--- src/rtl/i2s_tx_master.sv ---
// i2s_tx_master
//   I2S (Philips format) master transmitter for a DAC or amplifier. It
//   derives SCK and WS from CLOCK_50 and shifts out one stereo pair per
//   frame, MSB first, one SCK after each WS edge. Upstream logic loads pairs
//   through a valid/ready handshake into a single-frame holding register.
//
// Parameters
//   CLK_DIV   SCK half-period in CLOCK_50 cycles (>= 2)
//   SAMPLE_W  sample width in bits
//   SLOT_W    SCK periods per channel slot (>= SAMPLE_W + 1)
//
// Ports
//   CLOCK_50     in   system clock, rising edge
//   RESET        in   synchronous active-high reset
//   EN           in   1 = run the serial interface, 0 = hold it idle
//   S_DATA_L/R   in   left/right sample, two's complement
//   S_VALID      in   sample pair valid
//   S_READY      out  holding register empty
//   SCK          out  bit clock
//   WS           out  word select, 0 = left slot, 1 = right slot
//   SD           out  serial data, changes as SCK falls
//   FRAME_START  out  one-cycle pulse as each frame's left slot begins
//   UNDERFLOW    out  one-cycle pulse at frame start when no pair was held
//
// Build option
//   I2S_TX_HOLD_LAST_EN  when defined, an underflow frame repeats the last
//                        pair; otherwise it transmits silence.

module i2s_tx_master #(
  parameter int CLK_DIV  = 16,
  parameter int SAMPLE_W = 24,
  parameter int SLOT_W   = 32
) (
  input  logic                CLOCK_50,
  input  logic                RESET,
  input  logic                EN,
  input  logic [SAMPLE_W-1:0] S_DATA_L,
  input  logic [SAMPLE_W-1:0] S_DATA_R,
  input  logic                S_VALID,
  output logic                S_READY,
  output logic                SCK,
  output logic                WS,
  output logic                SD,
  output logic                FRAME_START,
  output logic                UNDERFLOW
);

  localparam int DIV_W = (CLK_DIV > 1) ? $clog2(CLK_DIV) : 1;
  localparam int BIT_W = $clog2(2 * SLOT_W);
  localparam int IDX_W = (SAMPLE_W > 1) ? $clog2(SAMPLE_W) : 1;

  localparam logic [DIV_W-1:0] DIV_LAST = DIV_W'(CLK_DIV - 1);
  localparam logic [BIT_W-1:0] BIT_LAST = BIT_W'(2 * SLOT_W - 1);
  localparam logic [BIT_W-1:0] SLOT_LEN = BIT_W'(SLOT_W);
  localparam logic [BIT_W-1:0] DATA_LEN = BIT_W'(SAMPLE_W);

  logic [DIV_W-1:0]    div_cnt;
  logic [BIT_W-1:0]    bit_cnt;
  logic                hold_full;
  logic [SAMPLE_W-1:0] hold_l, hold_r;
  logic [SAMPLE_W-1:0] frame_l, frame_r;

  logic                tick, fall, frame_start;
  logic [BIT_W-1:0]    bit_nxt, slot_bit;
  logic                right_nxt, sd_nxt;
  logic [SAMPLE_W-1:0] word;
  logic [IDX_W-1:0]    idx;

  // Everything below looks one fall event ahead: WS/SD are registered and
  // must present the bit that bit_cnt is about to move to.
  always_comb begin
    tick        = (div_cnt == DIV_LAST);
    fall        = tick && SCK;
    frame_start = fall && (bit_cnt == BIT_LAST);
    bit_nxt     = (bit_cnt == BIT_LAST) ? '0 : bit_cnt + BIT_W'(1);
    right_nxt   = (bit_nxt >= SLOT_LEN);
    slot_bit    = right_nxt ? bit_nxt - SLOT_LEN : bit_nxt;
    word        = right_nxt ? frame_r : frame_l;
    idx         = '0;
    sd_nxt      = 1'b0;
    // Slot bit 0 is the I2S one-clock delay; bits past the sample are padding.
    if (slot_bit >= BIT_W'(1) && slot_bit <= DATA_LEN) begin
      idx    = IDX_W'(SAMPLE_W - int'(slot_bit));
      sd_nxt = word[idx];
    end
  end

  assign S_READY = ~hold_full;

  always_ff @(posedge CLOCK_50) begin
    if (RESET) begin
      div_cnt     <= '0;
      bit_cnt     <= BIT_LAST;
      SCK         <= 1'b0;
      WS          <= 1'b0;
      SD          <= 1'b0;
      FRAME_START <= 1'b0;
      UNDERFLOW   <= 1'b0;
      hold_full   <= 1'b0;
      hold_l      <= '0;
      hold_r      <= '0;
      frame_l     <= '0;
      frame_r     <= '0;
    end else begin
      FRAME_START <= 1'b0;
      UNDERFLOW   <= 1'b0;

      // Accept and the frame-start drain are mutually exclusive: accept needs
      // the hold empty, the drain needs it full.
      if (S_VALID && !hold_full) begin
        hold_full <= 1'b1;
        hold_l    <= S_DATA_L;
        hold_r    <= S_DATA_R;
      end

      if (!EN) begin
        div_cnt <= '0;
        bit_cnt <= BIT_LAST;
        SCK     <= 1'b0;
        WS      <= 1'b0;
        SD      <= 1'b0;
      end else if (tick) begin
        div_cnt <= '0;
        SCK     <= ~SCK;
        if (fall) begin
          bit_cnt <= bit_nxt;
          WS      <= right_nxt;
          SD      <= sd_nxt;
        end
        if (frame_start) begin
          FRAME_START <= 1'b1;
          if (hold_full) begin
            frame_l   <= hold_l;
            frame_r   <= hold_r;
            hold_full <= 1'b0;
          end else begin
            UNDERFLOW <= 1'b1;
`ifdef I2S_TX_HOLD_LAST_EN
            frame_l <= frame_l;
            frame_r <= frame_r;
`else
            frame_l <= '0;
            frame_r <= '0;
`endif
          end
        end
      end else begin
        div_cnt <= div_cnt + DIV_W'(1);
      end
    end
  end

endmodule

--- config.mk ---
export PLATFORM = asap7
export DESIGN_NAME = i2s_tx_master
export DESIGN_NICKNAME = d
export VERILOG_FILES = /design/src/rtl/i2s_tx_master.sv
export SDC_FILE = /design/constraint.sdc
export NUM_CORES = 1
export LEC_CHECK = 0
export ABC_AREA = 0
export ABC_CLOCK_PERIOD_IN_PS = 300
export BUFFER_PORTS_ARGS = -buffer_cell BUFx2_ASAP7_75t_R
export CORE_MARGIN = 1
export CORE_UTILIZATION = 52
export CORNER = BC
export DETAILED_ROUTE_END_ITERATION = 8
export MAX_ROUTING_LAYER = M5
export PLACE_DENSITY = 0.7
export SLEW_MARGIN = 20
export SYNTH_ARGS = -nofsm -noshare
export SYNTH_HDL_FRONTEND = slang
export SYNTH_SLANG_ARGS = --single-unit
--- constraint.sdc ---
# times in ps, capacitances in fF
create_clock -name CLOCK_50 -period 300 [get_ports CLOCK_50]
set_input_delay 60 -clock CLOCK_50 [delete_from_list [all_inputs] [get_ports CLOCK_50]]
set_output_delay 60 -clock CLOCK_50 [all_outputs]
set_load 2 [all_outputs]
==> results.md, run 1 <==
- Status: completed
- Clock Latency Late Sink: between 50 and 60 ps
- Mapped cell area: ~65 um^2
- Fin area: 72.55 um^2
- Port bufs: 57
- Seq/Total Area, Yosys: 0.5002
- Die W: 13.21 um
- GRT overflow: 0
- Ports: 58
- Final setup vio count: 0
- Top FF cell, synth: DFFHQNx1
- Final hold vios: 0
- Max Cap Violations: 0
- Pwr dens: 13760 nW/um^2
- Worst-path clk slew: 22 ps
- Worst vdd ir: between 6 and 7 mV
- Core ar.: around 120 um^2
- Layout Nets: about 530
- Clock sinks: 112
- Critical path endpoint category: register
- CP max FO: 25
- Async set-reset flop share out of synthesis: 0
- Layout Area Growth over Synthesis: 11.12%
- Slowest CP cell: DFFHQNx1
- Syn. warnings: 1
- Via/cell ratio: 6.907
- TritonCTS clock tree: built
- Fmax achieved: about 3600 MHz
- Worst Tran Pin Value: 112.5 ps
- Gate Count Post-Synth: 430
- Max-slew violations: 0
- CTS resizes: 0
- Synthesized area per cell: 0.1518 um^2
- Slew Limit Headroom: 0.6485
- Htree depth: 3
- Critical Path AT: 317 ps
- Yosys reg bits: 112
- Post-CTS setup buffer count: 0
- CTS root buf: BUFx4
- Worst Setup Start Kind: register
- Vias: just under 4000
- Die area: 174.4 um^2
- Routed wire per std cell: 1.958 um
- RSZ-0062 raised after global routing: no
- Post-placement cell area: slightly above 70 um^2
- Num CTS Buffers: 9
- Fill cells: 644
- Final worst-path cycle share: 0.9320
- Period minus WS final: roughly 280 ps
- Crit-path most repeated cell: OR3x1
- DRC: 0
- Post-CTS Hold Buffers: 0
- First-pass DRT Iterations: 4
- Vias in the first global route: 3714
- GRT Total Usage: 0.1051
- Library cells used by synthesis: 24
- Starting Density: 0.5276
- Post-DP HPWL: 810.9 um
- CTS Buffer Depth: 2
- Die height: 13.21 um
- CP peak stage delay: 49 ps
- Placed cell count: 551
- Post-DRT Antenna Nets: 0
- Net Count, Synth: 482
- Starting DRC count in detailed routing: 115
- Placer Congestion: 0.5995
- Final Skew: 4.144 ps
- Largest net degree at the start of global routing: 30
- Worst hold margin: 19.67 ps
- Row Count: between 40 and 50
- Leakage power: around 0.044 uW
- Share of cells above drive strength 1: 0.3711
- Hold Crit Class: input pin to register
- Post-route setup TNS: 0 ps
- Post-Route WL: 1110 um
- Post-Layout Cell Count: 567
- Worst Path Class, Setup: register to register
- Number of inserted diodes: 0
- Worst Path Required: about 340 ps
- First-pass GRT wire length: between 1500 and 2000 um
- Worst-path cell chain: OR3x1 > OR2x2 > OR3x1 > OR5x1 > OR3x2 > BUFx6f > OAI22x1
## worst paths after layout
check / slack (ps) / endpoint / depth (start not counted) / start
worst min register to register: 35 / frame_r[14] / 1 / hold_r[14]
worst min-delay path: 20 / FRAME_START / 2 / RESET
worst max register to register: 20 / frame_r[21] / 7 / div_cnt[0]
worst max-delay path: 20 / frame_r[21] / 7 / div_cnt[0]
## cell families (layout without fill, tap and decap cells)
| group | count (synthesis) | count (layout) | share of synthesized area |
|---|---|---|---|
| compound gates | 138 | 138 | 0.2660 |
| simple gates | 119 | 119 | 0.1617 |
| flops | 112 | 112 | 0.5002 |
| buf+inv | 55 | 110 | 0.05739 |
| xor+xnor | 6 | 6 | 0.01474 |
## synthesized netlist by cell type (2+ instances only)
cell / n / area [um^2]
AND2x2: 16 / 1.400
AND3x1: 10 / 0.8748
AO21x1: 15 / 1.312
AO22x1: 3 / 0.3937
AOI211x1: 3 / 0.5249
BUFx2: 27 / 1.968
BUFx6f: 5 / 0.7290
DFFHQNx1: 112 / 32.66
INVx1: 22 / 0.9623
NAND2x1: 76 / 6.648
NOR2x1: 2 / 0.1750
OA211x2: 60 / 6.998
OA21x2: 3 / 0.3062
OAI21x1: 3 / 0.3499
OAI22x1: 48 / 6.998
OR2x2: 2 / 0.1750
OR3x1: 8 / 0.6998
OR5x1: 5 / 0.5832
XNOR2x2: 5 / 0.8019
## power by group
group | internal [uW] | switching [uW] | total (uW)
sequential | 582 | 20.0 | 602
clock | 125 | 185 | 311
combinational | 45.8 | 39.8 | 85.7
## per-layer routing
layer / vias to the layer above / GRT usage / wire length [um]
M1: 1627 / - / -
M2: 2111 / 0.1919 / 492
M4: 43 / 0.02034 / 45
M3: 135 / 0.1511 / 530
M5: 0 / 0.03374 / 43
M6: 0 / - / 0
M7: - / - / 0
## registers in the layout, indices dropped and copies added, names as in the netlist
| register | cells |
|---|---|
| FRAME_START | 1 |
| SCK | 1 |
| SD | 1 |
| UNDERFLOW | 1 |
| WS | 1 |
| bit_cnt | 6 |
| div_cnt | 4 |
| frame_l | 24 |
| frame_r | 24 |
| hold_full | 1 |
| hold_l | 24 |
| hold_r | 24 |
## cell type report
cell class              instances  area (um^2)  area share
repair buffers                 72        5.759     0.07938
multi-input cells             263        29.01      0.3999
clock buffers                  13        1.502     0.02070
well taps                      82        2.391     0.03296
flip-flops and latches        112        32.66      0.4502
inverters                      22       0.9623     0.01326
clock inverters                 3       0.2624    0.003617
## worst max-delay path: cells and delay by family, from the launching register on
family                 cells  cell delay (ps)
and+or+nand+nor            5              167
DFF                        1               49
buffers and inverters      1               21
AOI/OAI and AO/OA          1               16
## placed cells by master (no fill, tap or decap), drive strengths merged, types with 2 or more instances in the layout
cell type	count
OAI21	3
AO22	3
AND3	10
OA211	60
NAND2	76
OR5	5
BUF	85
XNOR2	5
AOI211	3
OA21	3
OR3	8
AO21	15
DFFHQN	112
OR2	2
AND2	16
NOR2	2
OAI22	48
INV	25
## per-stage QoR
stage	total power (uW)	setup slack, ps	utilization
6_report	998.6	20.39	0.5863
3_5_place_dp	710.7	29.43	0.5721
5_1_grt	1025	15.09	0.5863
3_3_place_gp	710.3	33.23	0.5721
4_1_cts	1004	24.45	0.5863
2_1_floorplan	688.0	39.22	-
No activity file was read; power rests on OpenSTA's default activity.
==> run 2: changes to the inputs <==
Settings changed: CORE_MARGIN 1 to not set, GPL_TIMING_DRIVEN set to 0, PLACE_DENSITY 0.7 to 0.74.
==> run 2 against run 1 <==
Against the previous run: die area stayed put; critical path depth is 1 higher; non-clock buffer count is 18 higher; critical path type unchanged; wire length is 5.2% higher; clock power is 14% higher; largest cell class unchanged.
==> results.md, run 2 (synthesis gave the netlist of run 1 again) <==
- Post-route setup TNS: 0 ps
- Period minus WS final: 285.9 ps
- Max-slew violations: 0
- CP max FO: 10
- Clock sinks: approximately 110
- CTS root buf: BUFx4
- Placer Congestion: slightly below 0.7
- Routed wire per std cell: approximately 2 um
- Post-DP HPWL: 905.9 um
- Starting DRC count in detailed routing: 124
- Fin area: 74.15 um^2
- Vias in the first global route: just under 4000
- Worst Path Required: between 300 and 400 ps
- Leakage power: 0.04491 uW
- Die W: 13.21 um
- Largest net degree at the start of global routing: 20
- Commonest non-fill, non-tap cell in the layout: DFFHQNx1
- GRT Total Usage: 0.1093
- Port bufs: 57
- Critical Path AT: 324 ps
- Hold Crit Class: input pin to register
- Layout Nets: 550
- DRC: 0
- Post-DRT Antenna Nets: 0
- WHS Path Cells: 2
- Row Count: 41
- First-pass GRT wire length: 1879 um
- Layout Area Growth over Synthesis: 13.58%
- R2r worst-path depth: 8
- Wire length on M4: 61 um
- Post-layout util: 0.5993
- Critical path endpoint category: register
- Num CTS Buffers: 9
- Die area: 174.4 um^2
- RSZ-0062 raised after global routing: no
- Via/cell ratio: just over 7
- Worst vdd ir: 8.222 mV
- Fmax achieved: 3498 MHz
- Worst Tran Pin Value: 58.90 ps
- Final setup vio count: 0
- Worst-path clk slew: 25 ps
- Ports: 58
- Final hold vios: 0
- Core ar.: between 100 and 150 um^2
- Number of inserted diodes: 0
- Max Used Layer: M5
- Worst hold margin: 17.95 ps
- Worst Setup Start Kind: register
- Worst Path Class, Setup: register to register
- Reg-to-reg critical path endpoint: frame_l[4]
- Placed cell count: roughly 570
- TritonCTS clock tree: built
- M3 WL: about 550 um
- Post-CTS Hold Buffers: 0
- Pwr dens: roughly 14000 nW/um^2
- Final worst-path cycle share: 0.9530
- Most frequent cells in the layout: DFFHQNx1 (112), BUFx2 (84), NAND2x1 (76)
- Post-CTS setup buffer count: 0
- CTS Buffer Depth: 2
- R2R Setup Slk: ~14 ps
- Post-placement cell area: between 70 and 80 um^2
- Status: completed
- Post-Layout Cell Count: between 500 and 600
- Share of cells above drive strength 1: 0.3877
- Die height: about 13 um
- Starting Density: 0.5276
- WL M2: roughly 520 um
- Post-Route WL: around 1200 um
- Max Cap Violations: 0
- GRT overflow: 0
- Worst reg2reg path startpoint: div_cnt[0]
- Htree depth: 3
- Hold path start: RESET
- Slew Limit Headroom: 0.8159
- Final Skew: 4.036 ps
- Vias: 4119
- Clock Latency Late Sink: 51 ps
- CTS resizes: 0
- Hold EP: FRAME_START
- First-pass DRT Iterations: 4
-- run 2: changes by cell type in the layout (fill, tap and decap cells not counted), sizes merged --
cell and change:
INV +1, BUF +16, CKINVDC +1
-- run 2: per-layer routing --
| layer | up-vias | GRT usage |
|---|---|---|
| M7 | - | - |
| M6 | 0 | - |
| M5 | 0 | 0.03257 |
| M4 | 41 | 0.01921 |
| M3 | 185 | 0.1601 |
| M2 | 2230 | 0.1999 |
| M1 | 1663 | - |
-- run 2: critical path, cell delays in order, from the launching register on --
cell      delay, ps
DFFHQNx1         49
OR3x1            32
OR2x2            24
OR3x1            32
OR5x1            46
OR3x1            32
BUFx6f           21
BUFx6f           20
OAI22x1          11
-- run 2: final cells by class --
class                           count  area [um^2]
Buffer                             33        2.785
Clock buffer                       11        1.589
Clock inverter                      5       0.7290
Fill cell                         629        49.59
Inverter                           22       0.9623
Multi-Input combinational cell    263        28.88
Sequential cell                   112        32.66
Tap cell                           82        2.391
Timing Repair Buffer               57        4.155
-- run 2: worst max path at each step --
stage,to,slack [ps],start,cells after the start
4_1_cts,frame_l[13],17,div_cnt[0],8
2_1_floorplan,frame_l[10],39,div_cnt[0],8
3_5_place_dp,frame_l[5],22,div_cnt[0],8
3_3_place_gp,frame_l[5],22,div_cnt[0],8
5_1_grt,frame_l[4],6,div_cnt[0],8
6_report,frame_l[4],14,div_cnt[0],8
-- run 2: per-stage QoR --
step,setup WS [ps],power (uW)
global route,5.569,1069
finish,14.10,1044
floorplan,39.22,688.0
global placement,21.89,712.0
CTS,16.80,1049
detailed placement,21.79,713.1
-- run 2: where the power goes --
group,total [uW],switching (uW),leakage (uW),internal (uW)
Clock,353,200,0.00179,154
Sequential,602,19.9,0.0180,582
Combinational,88.2,41.8,0.0251,46.4
Total,1040,261,0.0449,782
==> run 3: changes to the inputs <==
Settings changed: BUFFER_PORTS_ARGS -buffer_cell BUFx2_ASAP7_75t_R to -buffer_cell BUFx3_ASAP7_75t_R, CORE_UTILIZATION 52 to 50, PLACE_DENSITY 0.74 to 0.72.
==> run 3 against run 2 <==
Against the previous run: via count rose by 2.7%; critical path depth did not move; clock skew fell by 0.41 ps; largest cell class unchanged; die area rose by 3.4%.
==> results.md, run 3 (synthesis gave the netlist of run 1 again) <==
- Worst path bufs/invs: 2
- CTS root buf: BUFx4
- Max Cap Violations: 0
- Post-route setup TNS: 0 ps
- Ports: 58
- DRC: 0
- Max-slew violations: 0
- Layout Nets: 550
- CTS resizes: 0
- Row Count: 42
- Post-layout util: 0.5772
- Core ar.: 129.2 um^2
- CP peak stage delay: 49 ps
- Fmax achieved: 3466 MHz
- Final setup vio count: 0
- First-pass GRT wire length: 1927 um
- Post-placement cell area: 72.73 um^2
- Leakage power: 0.04592 uW
- FF+latch area: 32.66 um^2
- Largest net degree at the start of global routing: 17
- Slew Limit Headroom: 0.8044
- Htree depth: 3
- Worst-path cell chain: OR3x1 > OR2x2 > OR3x1 > OR5x1 > OR3x1 > BUFx6f > BUFx6f > OAI22x1
- Die area: 180.3 um^2
- TritonCTS clock tree: built
- Post-DP HPWL: 909.3 um
- Critical path endpoint category: register
- Starting Density: 0.5053
- Slowest CP cell: DFFHQNx1
- Worst vdd ir: 4.407 mV
- Most frequent cells in the layout: DFFHQNx1 (112), NAND2x1 (76), OA211x2 (60)
- Status: completed
- Final hold vios: 0
- Vias in the first global route: 3917
- Via/cell ratio: 7.217
- Starting DRC count in detailed routing: 155
- Routed wire per std cell: roughly 2.0 um
- Final worst-path cycle share: 0.9616
- Num CTS Buffers: 9
- GRT Total Usage: 0.1108
- Die W: 13.43 um
- WHS Path Cells: 2
- Placer Congestion: 0.6598
- Hold Crit Class: input pin to register
- Fin area: 74.58 um^2
- Post-CTS setup buffer count: 0
- Post-Route WL: about 1200 um
- Critical Path AT: 326 ps
- Crit path max-delay family: simple AND/OR/NAND/NOR gates
- CP max FO: 10
- Die height: 13.43 um
- Worst-path clk slew: ~22 ps
- Vias: 4229
- RSZ-0062 raised after global routing: no
- CTS Buffer Depth: 2
- Worst Path Required: 337 ps
- First-pass DRT Iterations: 4
- Worst Setup Start Kind: register
- Clock sinks: 112
- R2r worst-path depth: 8
- Post-CTS Hold Buffers: 0
- Number of inserted diodes: 0
- Period minus WS final: 288.5 ps
- GRT overflow: 0
- Layout Area Growth over Synthesis: 14.23%
- Final Skew: 3.628 ps
- Share of cells above drive strength 1: 0.3865
- Port bufs: 57
- Post-DRT Antenna Nets: 0
- Pwr dens: 13660 nW/um^2
- Commonest non-fill, non-tap cell in the layout: DFFHQNx1
- Worst Path Class, Setup: register to register
- Multi-input logic area: 28.88 um^2
- Clock Latency Late Sink: around 50 ps
- Worst Tran Pin Value: between 60 and 70 ps
- Fill cells: approximately 680
- Crit. path cell count: 8
- Crit-path most repeated cell: OR3x1
-- run 3: metrics by stage --
stage	cells	power, uW	hold slack, ps	setup slack [ps]
finish	586	1019	16.12	11.51
floorplan	430	688.0	33.26	39.22
detailed placement	571	718.6	34.68	20.20
global route	586	1042	13.07	1.743
CTS	586	1024	14.73	15.80
global placement	571	717.7	34.52	22.24
-- run 3: layout make-up --
type / instances / share of cell area
flip-flops and latches: 112 / 0.4379
repair buffers: 57 / 0.06686
clock inverters: 1 / 0.0009775
well taps: 84 / 0.03284
multi-input cells: 263 / 0.3873
inverters: 22 / 0.01290
plain buffers: 33 / 0.03734
clock buffers: 14 / 0.02385
-- run 3: path summary, 6_finish.rpt --
path | start | end | slack, ps
max | div_cnt[0] | frame_l[8] | 12
min | RESET | FRAME_START | 16
max reg2reg | div_cnt[0] | frame_l[8] | 12
min reg2reg | hold_l[22] | frame_l[22] | 35
-- run 3: report_power, final --
part,leakage (uW),internal (uW),switching [uW]
clock,0.00149,146,177
combinational,0.0264,51.7,41.7
sequential,0.0180,582,20.3
total,0.0459,780,239
-- run 3: layer usage --
| metal | GRT usage | part of all wire | wire (um) |
|---|---|---|---|
| M4 | 0.02285 | 0.061 | 73 |
| M5 | 0.03155 | 0.032 | 38 |
| M3 | 0.1597 | 0.47 | 557 |
| M2 | 0.2034 | 0.44 | 527 |
| M6 | - | 0 | 0 |
| M7 | - | 0 | 0 |
